<file path="src/rtl/micro_cfg_ctrl.sv">
// Micro configuration controller: synchronizes micro writes into shadow registers and commits them at frame start.
// Optional macro MICRO_AUTOINC_EN makes every accepted data byte post-increment the address register.
module micro_cfg_ctrl (
    input  logic       clk,
    input  logic       rst,
    input  logic [7:0] fpga_port_in,
    input  logic       fpga_rsel,
    input  logic       fpga_write,
    input  logic       frame_start,
    output logic [7:0] bg_r,
    output logic [7:0] bg_g,
    output logic [7:0] bg_b,
    output logic       disp_on,
    output logic       led_1,
    output logic       led_2,
    output logic       commit_pending
);

    typedef enum logic [1:0] {IDLE, ARMED, APPLY} state_t;

    state_t     state;
    state_t     state_next;
    logic       wr_s1;
    logic       wr_s2;
    logic       wr_s3;
    logic       accept;
    logic       data_wr;
    logic       commit_req;
    logic [2:0] addr;
    logic [7:0] sh_r;
    logic [7:0] sh_g;
    logic [7:0] sh_b;
    logic [2:0] sh_ctrl;

    // Flops reset high so a strobe already high at reset release never looks like a new edge
    always_ff @(posedge clk or posedge rst) begin
        if (rst) begin
            wr_s1 <= 1'b1;
            wr_s2 <= 1'b1;
            wr_s3 <= 1'b1;
        end else begin
            wr_s1 <= fpga_write;
            wr_s2 <= wr_s1;
            wr_s3 <= wr_s2;
        end
    end

    assign accept     = wr_s2 & ~wr_s3;
    assign data_wr    = accept & ~fpga_rsel;
    assign commit_req = data_wr && (addr == 3'd4);

    always_ff @(posedge clk or posedge rst) begin
        if (rst) begin
            addr    <= 3'd0;
            sh_r    <= 8'h00;
            sh_g    <= 8'h00;
            sh_b    <= 8'h30;
            sh_ctrl <= 3'b001;
        end else if (accept) begin
            if (fpga_rsel) begin
                addr <= fpga_port_in[2:0];
            end else begin
                case (addr)
                    3'd0:    sh_r    <= fpga_port_in;
                    3'd1:    sh_g    <= fpga_port_in;
                    3'd2:    sh_b    <= fpga_port_in;
                    3'd3:    sh_ctrl <= fpga_port_in[2:0];
                    default: ;
                endcase
`ifdef MICRO_AUTOINC_EN
                addr <= addr + 3'd1;
`else
                addr <= addr;
`endif
            end
        end
    end

    always_ff @(posedge clk or posedge rst) begin
        if (rst) begin
            state <= IDLE;
        end else begin
            state <= state_next;
        end
    end

    // A request arriving in IDLE arms even if frame_start is high that cycle; ARMED absorbs repeats
    always_comb begin
        state_next = state;
        case (state)
            IDLE:    if (commit_req) state_next = ARMED;
            ARMED:   if (frame_start) state_next = APPLY;
            APPLY:   state_next = commit_req ? ARMED : IDLE;
            default: state_next = IDLE;
        endcase
    end

    // Shadow writes in the APPLY cycle are non-blocking, so the copy uses the values held at its start
    always_ff @(posedge clk or posedge rst) begin
        if (rst) begin
            bg_r    <= 8'h00;
            bg_g    <= 8'h00;
            bg_b    <= 8'h30;
            disp_on <= 1'b1;
            led_1   <= 1'b0;
            led_2   <= 1'b0;
        end else if (state == APPLY) begin
            bg_r    <= sh_r;
            bg_g    <= sh_g;
            bg_b    <= sh_b;
            disp_on <= sh_ctrl[0];
            led_1   <= sh_ctrl[1];
            led_2   <= sh_ctrl[2];
        end
    end

    assign commit_pending = (state != IDLE);

endmodule

</file>
<file path="config.mk">
export PLATFORM = ihp-sg13g2
export DESIGN_NAME = micro_cfg_ctrl
export DESIGN_NICKNAME = d
export VERILOG_FILES = /design/src/rtl/micro_cfg_ctrl.sv
export SDC_FILE = /design/constraint.sdc
export NUM_CORES = 1
export LEC_CHECK = 0
export BUFFER_PORTS_ARGS = -buffer_cell sg13g2_buf_1
export CAP_MARGIN = 15
export CELL_PAD_IN_SITES_DETAIL_PLACEMENT = 1
export CELL_PAD_IN_SITES_GLOBAL_PLACEMENT = 1
export CORE_ASPECT_RATIO = 0.5
export CORE_MARGIN = 35
export CORE_UTILIZATION = 24
export CTS_BUF_LIST = sg13g2_buf_8 sg13g2_buf_16
export DETAILED_ROUTE_END_ITERATION = 16
export PLACE_DENSITY = 0.54
export SYNTH_ARGS = -nofsm -noshare
export SYNTH_HDL_FRONTEND = slang
export SYNTH_SLANG_ARGS = --single-unit
</file>
<file path="constraint.sdc">
create_clock -name clk -period 2.02 [get_ports clk]
set_input_delay 0.202 -clock clk [delete_from_list [all_inputs] [get_ports clk]]
set_output_delay 0.202 -clock clk [all_outputs]
set_load 0.05 [all_outputs]
</file>
# --- Yosys cells after proc, flatten, opt, wreduce, memory -nomap -nowiden ---
# Cells that the tools add are included.
# W data, S select, Z words.
totals:
  wordCells: 41
  reg_bits: 62
  output_inout_bits: 28
  in_bits: 13
op_classes:
  n_bitwise: 4
  n_eq_ne: 8
  muxes: 4
  reduce_logical: 10
op_table:
  columns: ["op", "count"]
  rows:
  - ["$reduce_and A3 Y1", 4]
  - ["$eq A3 B2 Y1 const B", 2]
  - ["$pmux W2 S3", 1]
  - ["$mux W2", 2]
  - ["$ne A2 B2 Y1 const B", 2]
  - ["$reduce_and A2 Y1", 2]
  - ["$eq A3 B1 Y1 const B", 1]
  - ["$eq A3 B3 Y1 const B", 1]
  - ["$logic_not A3 Y1", 1]
  - ["$and A1 B1 Y1", 2]
  - ["$eq A2 B1 Y1 const B", 1]
  - ["$eq A2 B2 Y1 const B", 1]
  - ["$logic_not A2 Y1", 1]
  - ["$not A1 Y1", 2]
  - ["$reduce_bool A2 Y1", 1]
  - ["$logic_and A1 B1 Y1", 1]
  - ["$mux W1", 1]

# --- Longest topological paths before layout ---
# Gate-level depths: netlist of the first run.
depth:
  depth_word: 6
  ltp_mapped: 4

# --- Least setup slack after synthesis of the first run ---
# OpenSTA, ideal clock, no wires.
synth_timing:
  kind: "register to register"
  startpoint: "reg state[1]"
  endpoint: "reg bg_b[6]"
  path_buffers: 1
  setup_slack_ns: 1.263
  arrival_ns: 0.634
  path_stages_with_launch: 4
  required_ns: 1.897
  path_cell_list: "dfrbpq_1 nor2b_1 buf_2 mux2_1"
synth_via:
  elab_chain_cells: 1
synth_lines:
  columns: ["item", "line", "rtl"]
  rows:
  - ["start, declared", "21", "state_t state;"]
  - ["start signal, assigned", "83", "state <= state_next;"]
  - ["$eq A2 B2 Y1", "107", "end else if (state == APPLY) begin"]
  - ["end signal, assigned", "103", "bg_b <= 8'h30;"]
  - ["end signal, assigned", "110", "bg_b <= sh_b;"]
  - ["end, declared", "12", "output logic [7:0] bg_b,"]
# No other way between the ends.
# A chain may end at the register's enable or synchronous reset.

# --- Final worst setup path of the first run ---
layout_timing:
  startpoint: "reg wr_s3"
  endpoint: "reg sh_r[1]"
layout_via:
  elab_chain_cells: 3
layout_lines:
  columns: ["item", "line", "rtl"]
  rows:
  - ["start, declared", "25", "logic wr_s3;"]
  - ["start signal, assigned", "44", "wr_s3 <= wr_s2;"]
  - ["$not A1 Y1", "48", "assign accept = wr_s2 & ~wr_s3;"]
  - ["$and A1 B1 Y1", "48", null]
  - ["$reduce_and A3 Y1 (no source line)", null, null]
  - ["end signal, assigned", "64", "3'd0: sh_r <= fpga_port_in;"]
  - ["end, declared", "30", "logic [7:0] sh_r;"]
# No other way between the ends.

==> metrics.yaml, run 1 <==
status: "finished, violations left"
violations: "max-fanout violations"
post-dp-hpwl_um: 6270
syn2layout_area_growth_pct: 25.7
htreeDepth: 4
setup_tns_ns: 0
ys_ff_latch: 62
synthesis.area_um2: 4340
cts.sink_count: 62
syn_inst: 154
path_class: "reg -> reg"
timing.final.crit_share: 0.549
yosys-top-cells-area: "dfrbpq_1 70%, mux2_1 23%, inv_1 1.1%"
drive_gt1_frac: 0.0889
ys_seq_area_frac: 0.700
grt_usage: 0.0255
antenna_left: 0
clock_path_buffers: 2
crit_start: "wr_s3"
regToRegSetupSlack_ns: 0.91
metal4_usage: 0
root_buffer: "buf_8"
globalRouteOverflowTotal: 0
nets: 238
synth.distinct_cells: 15
num_tap_cells: 0
vias: 1328
final_common_cell: "dfrbpq_1"
grt_max_degree: 17
dieArea_um2: 43000
synth_xor_area_frac: 0
die_height_um: 165
routedWlPerCell_um: 35.4
yosysTopAreaCell: "dfrbpq_1"
hold_viol: 0
port_buffers: 40
synthMuxAreaShare: 0.226
final_cells: 225
max-cap-violations: 0
clock_skew_ns: 0.00280
hold_buffers: 0
diodes: 0
regArea_um2: 3040
rr_endpoint: "sh_r[1]"
firstDrtPassIters: 3
busiest_layer: "Metal2"
synthSimpleGateAreaFrac: 0.0385
yosysWarnings: 1
endpoint_kind: "flip-flop"
routed_wl_um: 7960
core-area_um2: 17200
rsz0062_at_grt: "false"
synth-compound-area-share: 0.00836
synth.net_count: 167
arrival_ns: 1.28
rr_startpoint: "wr_s3"
start_kind: "flip-flop"
max_slew_margin: 0.806
irDropWorstVdd_v: 0.00790
power.density_nw_per_um2: 841
multi_input_area_um2: 1180
leakagePower_nw: 763
grt_pass1_vias: 1601
numCtsBuffers: 17
endpoint: "sh_r[1]"
synth_comb_area_leader: "multiplexers"
cts_tree: "built"
drcViolationCount: 0
finalSetupViolCount: 0
antenna_found_initial: 0
gp_congestion: 0.472
postCtsSetupBuffers: 0
fillers: 1136
drt_iter0_markers: 51
dp_cells: 206
worstMarginPinSlew_ns: 0.487
synth_top_cell_area_share: 0.700
post_cts_resized: 0
r2r_cells: 3
gr-usage-metal2: 0.0718
clkLatencyLatePin_ns: 0.29
crit_path_max_fanout: 8
io_pins: 41
gr-usage-metal3: 0.0349
rows: 24
fmax_ghz: 0.902
most-common-layout-cells: "62 x dfrbpq_1, 56 x buf_1, 54 x mux2_1"
slew_viol_final: 0
drv_fanout: 1
hold_class: "in -> reg"
post-route-min-period_ns: 1.11
start_util: 0.252
vias_per_cell: 5.90
die_w_um: 260
avgSynthCellArea_um2: 28.2
required_ns: 2.19
path_clk_slew_ns: 0.03
grt_pass1_wl_um: 11800
==> kinds of logic (layout without fill, tap and decap cells) <==
group,after synthesis,in the layout
multiplexers,54,54
AO/OA/AOI/OAI,4,4
AND/OR/NAND/NOR,19,19
buffers and inverters,15,86
flip-flops,62,62
==> critical path, stage by stage, from the launching register on <==
cell      delay [ns]
dfrbpq_1        0.17
nor2b_2         0.16
nand3_1         0.44
mux2_1          0.23
==> power breakdown <==
group | total, mW | switching (mW) | internal (mW)
combinational | 0.641 | 0.402 | 0.239
clock | 1.62 | 0.435 | 1.18
sequential | 2.32 | 0.126 | 2.20
==> flip-flops by register name (all words and copies together), names as in the netlist <==
register  cells
wr_s1         1
sh_ctrl       3
led_1         1
bg_r          8
state         2
wr_s2         1
bg_b          8
bg_g          8
wr_s3         1
sh_r          8
disp_on       1
sh_b          8
sh_g          8
addr          3
led_2         1
==> area by class of cell <==
class	count	area share
Sequential cell	62	0.557
Clock buffer	17	0.137
Timing Repair Buffer	58	0.0778
Clock inverter	2	0.00200
Multi-Input combinational cell	77	0.217
Inverter	9	0.00898
==> worst min path at each step <==
stage	cells after the start	endpoint	slack, ns	from
3_3_place_gp	0	wr_s2	0.19	wr_s1
3_5_place_dp	0	wr_s2	0.19	wr_s1
4_1_cts	2	wr_s1	0.02	fpga_write
5_1_grt	2	wr_s1	0.01	fpga_write
6_report	2	wr_s1	0.02	fpga_write
2_1_floorplan	0	wr_s2	0.18	wr_s1
==> routing by layer <==
layer	wire [um]	up-vias
Metal5	0	-
Metal4	0	0
Metal3	2930	0
Metal2	5030	606
Metal1	-	722
==> through the flow <==
stage	setup WS, ns	total power, mW	area, um2	util	hold WS (ns)
after floorplan	0.523	2.80	4340	-	0.184
after global placement	0.825	2.99	4690	0.272	0.189
after detailed placement	0.801	3.01	4690	0.272	0.188
after CTS	0.863	4.64	5450	0.316	0.0162
after global routing	0.811	4.74	5450	0.316	0.0139
final	0.911	4.58	5450	0.316	0.0225
==> Yosys cell counts <==
cell type	n
and2_1	1
buf_2	3
buf_4	3
dfrbpq_1	62
inv_1	9
mux2_1	54
nand2_1	4
nand2b_1	1
nand3_1	4
nand4_1	1
nor2_1	2
nor2b_1	4
nor2b_2	1
o21ai_1	4
or2_1	1
No activity file was read; power rests on OpenSTA's default activity.
==> run 2: changes to the inputs <==
Clock period 2.02 ns to 1.03 ns, I/O delays scaled along.
==> run 2 against run 1 <==
  * The flow still finishes with violations (max-fanout violations)
  * Critical endpoint is now commit_pending
  * Sequential power is 97% higher
  * Largest power group unchanged
  * Via count rose by 0.53%
  * Combinational power increased by 100%
  * Worst setup slack lost 0.81 ns
  * Clock-buffer cell count did not move
==> metrics.yaml, run 2 (synthesized netlist as in run 1, its figures left out) <==
routedWlPerCell_um: 36.0  # was 35.4 um
postCtsSetupBuffers: 0  # unchanged
worstMarginPinSlew_ns: 0.242  # was 0.487 ns
hold_buffers: 2  # was 0
start_kind: "flip-flop"  # unchanged
core-area_um2: 17200  # unchanged
most-common-layout-cells: "62 x dfrbpq_1, 54 x mux2_1, 46 x buf_1"  # was 62 x dfrbpq_1, 56 x buf_1, 54 x mux2_1
clkLatencyLatePin_ns: 0.29  # about the same
path_class: "reg -> out"  # was reg -> reg
globalRouteOverflowTotal: 0  # unchanged
dp_cells: 206  # unchanged
syn2layout_area_growth_pct: 28.0  # was 25.7%
route.metal4.wl_um: 11  # was 0 um
irDropWorstVdd_v: 0.00732  # was 0.00790 V
slowest_stage: "buf_1"  # was nand3_1
slew_viol_final: 0  # unchanged
cts_tree: "built"  # unchanged
vias: 1335  # was 1328
io_pins: 41  # unchanged
required_ns: 0.93  # was 2.19 ns
die_height_um: 165  # unchanged
violations: "max-fanout violations"  # unchanged
final_cells: 227  # was 225
numCtsBuffers: 17  # unchanged
final_core_util: 0.322  # was 0.316
hold_depth: 2  # unchanged
grt_max_degree: 17  # unchanged
antenna_found_initial: 0  # unchanged
diodes: 0  # unchanged
max-cap-violations: 0  # unchanged
vias_per_cell: 5.88  # was 5.90
grt_pass1_vias: 1600  # was 1601
clock_path_buffers: 2  # unchanged
path_clk_slew_ns: 0.03  # about the same
timing.final.crit_share: 0.904
routed_wl_um: 8170  # was 7960 um
post_cts_resized: 0  # unchanged
final_area_um2: 5560  # was 5450 um2
worstHoldStart: "fpga_port_in[7]"  # was fpga_write
wl_metal2_um: 5260  # was 5030 um
drive_gt1_frac: 0.137  # was 0.0889
cts.sink_count: 62  # unchanged
hold_path_end: "sh_r[7]"  # was wr_s1
post-dp-hpwl_um: 6400  # was 6270 um
htreeDepth: 4  # unchanged
antenna_left: 0  # unchanged
port_buffers: 40  # unchanged
gp_congestion: 0.464  # was 0.472
max_slew_margin: 0.903  # was 0.806
root_buffer: "buf_8"  # unchanged
post-route-min-period_ns: 0.931
endpoint_kind: "primary output"  # was flip-flop
crit_path_max_fanout: 4  # was 8
power.density_nw_per_um2: 1620  # was 841 nW/um2
total_power_mw: 9.00  # was 4.58 mW
rows: 24  # unchanged
clock_skew_ns: 0.00334  # was 0.00280 ns
arrival_ns: 0.83  # was 1.28 ns
cpLargestDelayFamily: "buffers and inverters"  # was simple AND/OR/NAND/NOR gates
place_worst_setup_slack_ns: 0.133  # was 0.801 ns
fmax_ghz: 1.07
worst-path-buf-inv: 1  # was 0
firstDrtPassIters: 3  # unchanged
dieArea_um2: 43000  # unchanged
postPlaceCellArea_um2: 4760  # was 4690 um2
die_w_um: 260  # unchanged
rsz0062_at_grt: "false"  # unchanged
final_common_cell: "dfrbpq_1"  # unchanged
setup_tns_ns: 0  # unchanged
r2r_cells: 4  # was 3
nets: 240  # was 238
rr_startpoint: "state[1]"  # was wr_s3
layout_setup_ws_ns: 0.0989  # was 0.911 ns
grt_pass1_wl_um: 12300  # was 11800 um
leakagePower_nw: 759  # was 763 nW
hold_class: "in -> reg"  # unchanged
status: "finished, violations left"  # unchanged
rr_endpoint: "bg_r[4]"  # was sh_r[1]
cpPeakStageDelay_ns: 0.23  # was 0.44 ns
wl_metal3_um: 2900  # was 2930 um
finalSetupViolCount: 0  # unchanged
grt_usage: 0.0269  # was 0.0255
hold_viol: 0  # unchanged
path_cells: "or2_1 -> buf_1"  # was nor2b_2 -> nand3_1 -> mux2_1
drt_iter0_markers: 57  # was 51
regToRegSetupSlack_ns: 0.14  # was 0.91 ns
num_tap_cells: 0  # unchanged
drcViolationCount: 0  # unchanged
start_util: 0.252  # unchanged
whs_ns: 0.0326  # was 0.0225 ns
drv_fanout: 1  # unchanged
[run 2: cell types whose count changed in the layout (fill, tap and decap cells not counted), sizes merged]
cell	previous run	this run
dlygate4sd3	0	2
[run 2: area by class of cell]
type                    instances  area, um2
fillers                      1139      11700
flip-flops and latches         62       3040
multi-input cells              77       1180
clock buffers                  17        749
repair buffers                 60        524
inverters                       9       50.8
clock inverters                 2       10.9
[run 2: worst max path at each step]
stage               cells after the start        endpoint     start
floorplan                               1         addr[0]       rst
global placement                        4         sh_b[5]   addr[1]
detailed placement                      4         bg_r[4]  state[1]
CTS                                     2  commit_pending  state[0]
global route                            2  commit_pending  state[0]
finish                                  2  commit_pending  state[0]
[run 2: where the power goes]
part,internal [mW],switching (mW)
Clock,2.32,0.841
Combinational,0.483,0.794
Sequential,4.31,0.249
[run 2: layer usage]
metal	share of wire	track usage	vias to the layer above
Metal1	-	-	722
Metal4	0.0013	0	0
Metal3	0.36	0.0370	2
Metal5	0	0	-
Metal2	0.64	0.0756	611
[run 2: worst register-to-register path, delay by kind of cell (launching register included)]
family / cells / stage delay, ns
buffers and inverters: 2 / 0.29
flip-flops: 1 / 0.18
multiplexers: 1 / 0.18
AND/OR/NAND/NOR: 1 / 0.12
==> run 3: changes to the inputs <==
Settings changed: CORE_UTILIZATION 24 to 39, PLACE_DENSITY 0.54 to 0.77, RECOVER_POWER from default to 50.
==> run 3 against run 2 <==
  * The flow still finishes with violations (max-fanout violations)
  * Via count rose by 6.1%
  * Register-to-register slack got worse by 0.03 ns
  * Clock power barely moved
  * Routed wire length fell by 1.4%
  * Non-clock buffer count rose by 3
  * Critical path depth rose by 2
  * Largest cell class unchanged
  * Worst hold slack barely moved
  * Sequential cell count did not move
  * Total power rose by 0.23%
  * Final area fell by 0.36%
==> metrics.yaml, run 3 (synthesized netlist as in run 1, its figures left out) <==
numCtsBuffers: 17  # unchanged
globalRouteOverflowTotal: 0  # unchanged
postCtsSetupBuffers: 0  # unchanged
required_ns: 1.20  # was 0.93 ns
path_clk_slew_ns: 0.03  # about the same
hold_viol: 0  # unchanged
status: "finished, violations left"  # unchanged
wl_metal2_um: 4640  # was 5260 um
diodes: 0  # unchanged
htreeDepth: 4  # unchanged
endpoint: "sh_b[2]"  # was commit_pending
gp_congestion: 0.475  # was 0.464
grt_pass1_vias: 1629  # was 1600
drcViolationCount: 0  # unchanged
route.metal4.wl_um: 84  # was 11 um
cts_tree: "built"  # unchanged
setup_tns_ns: 0  # unchanged
finalSetupViolCount: 0  # unchanged
num_tap_cells: 0  # unchanged
die_w_um: 219  # was 260 um
pwr-share-clk: 0.353  # was 0.352
root_buffer: "buf_8"  # unchanged
irDropWorstVdd_v: 0.0120  # was 0.00732 V
worstMarginPinSlew_ns: 0.264  # was 0.242 ns
max-cap-violations: 0  # unchanged
final_common_cell: "dfrbpq_1"  # unchanged
hold_class: "in -> reg"  # unchanged
fillers: 573  # was 1139
most-common-layout-cells: "62 x dfrbpq_1, 55 x buf_1, 54 x mux2_1"  # was 62 x dfrbpq_1, 54 x mux2_1, 46 x buf_1
core-area_um2: 10100  # was 17200 um2
leakagePower_nw: 316  # was 759 nW
vias_per_cell: 6.16  # was 5.88
rr_startpoint: "addr[1]"  # was state[1]
rsz0062_at_grt: "false"  # unchanged
swShare: 0.212  # was 0.209
timing.final.crit_share: 0.896  # was 0.904
p_switching_mw: 1.91  # was 1.88 mW
rows: 18  # was 24
clock_path_buffers: 2  # unchanged
drv_fanout: 1  # unchanged
power.internal_mw: 7.11  # was 7.12 mW
rr_endpoint: "sh_b[2]"  # was bg_r[4]
cts.sink_count: 62  # unchanged
power.density_nw_per_um2: 1630  # was 1620 nW/um2
fmax_ghz: 1.08  # was 1.07 GHz
p_seq_frac: 0.505  # was 0.507
wl_metal3_um: 3340  # was 2900 um
crit_path_max_fanout: 8  # was 4
final_cells: 230  # was 227
total_power_mw: 9.02  # was 9.00 mW
port_buffers: 40  # unchanged
syn2layout_area_growth_pct: 27.6  # was 28.0%
clock_skew_ns: 0.00711  # was 0.00334 ns
start_kind: "flip-flop"  # unchanged
post-route-min-period_ns: 0.923  # was 0.931 ns
whs_ns: 0.0325  # was 0.0326 ns
drt_iter0_markers: 48  # was 57
share_comb_of_total_power: 0.142  # about the same
antenna_found_initial: 0  # unchanged
max_slew_margin: 0.895  # was 0.903
violations: "max-fanout violations"  # unchanged
grt_max_degree: 17  # unchanged
dp_cells: 209  # was 206
post-dp-hpwl_um: 6080  # was 6400 um
antenna_left: 0  # unchanged
start_util: 0.429  # was 0.252
dieArea_um2: 31700  # was 43000 um2
nets: 243  # was 240
vias: 1416  # was 1335
io_pins: 41  # unchanged
path_class: "reg -> reg"  # was reg -> out
regToRegSetupSlack_ns: 0.11  # was 0.14 ns
crit_start: "addr[1]"  # was state[0]
grt_usage: 0.0356  # was 0.0269
endpoint_kind: "flip-flop"  # was primary output
r2r_cells: 4  # unchanged
die_height_um: 145  # was 165 um
routedWlPerCell_um: 35.1  # was 36.0 um
drive_gt1_frac: 0.104  # was 0.137
grt_pass1_wl_um: 12200  # was 12300 um
arrival_ns: 1.09  # was 0.83 ns
hold_buffers: 2  # unchanged
post_cts_resized: 0  # unchanged
firstDrtPassIters: 4  # was 3
routed_wl_um: 8060  # was 8170 um
clkLatencyLatePin_ns: 0.29  # about the same
slew_viol_final: 0  # unchanged
[run 3: power by group through the flow]
stage | Combinational, mW | Clock [mW] | Sequential [mW]
after floorplan | 0.499 | 0 | 4.99
after detailed placement | 1.32 | 0 | 4.59
after global placement | 1.28 | 0 | 4.57
final | 1.29 | 3.18 | 4.56
after CTS | 1.34 | 3.22 | 4.57
after global routing | 1.38 | 3.32 | 4.62
[run 3: how the worst min path moves through the flow]
stage	startpoint	endpoint	slack, ns	cells past startpoint
CTS	fpga_port_in[5]	sh_r[5]	0.02	2
detailed placement	wr_s1	wr_s2	0.19	0
floorplan	fpga_write	wr_s1	0.15	1
global route	fpga_port_in[5]	sh_g[5]	0.01	2
finish	fpga_port_in[6]	sh_r[6]	0.03	2
global placement	wr_s1	wr_s2	0.19	0
[run 3: layout make-up]
cell class | instances | area, um2 | share of cell area
Sequential cell | 62 | 3040 | 0.549
Multi-Input combinational cell | 77 | 1180 | 0.214
Inverter | 9 | 49.0 | 0.00885
Clock inverter | 2 | 10.9 | 0.00197
Clock buffer | 17 | 749 | 0.135
Timing Repair Buffer | 63 | 506 | 0.0914
[run 3: metrics by stage]
step,area (um2),utilization,setup WS [ns]
after global placement,4760,0.471,0.160
after CTS,5560,0.549,0.107
after global routing,5540,0.547,0.0585
after floorplan,4340,-,0.183
after detailed placement,4760,0.471,0.117
final,5540,0.547,0.107
[run 3: worst max-delay path, cell delays in order (launching register included)]
cell,delay (ns)
dfrbpq_1,0.21
nor2b_1,0.15
nand3_1,0.11
buf_2,0.17
mux2_1,0.16
[run 3: routing by layer]
metal | share of wire | vias up | global-route usage
Metal1 | - | 740 | -
Metal2 | 0.58 | 660 | 0.0910
Metal3 | 0.41 | 16 | 0.0549
Metal4 | 0.010 | 0 | 0
Metal5 | 0 | - | 0
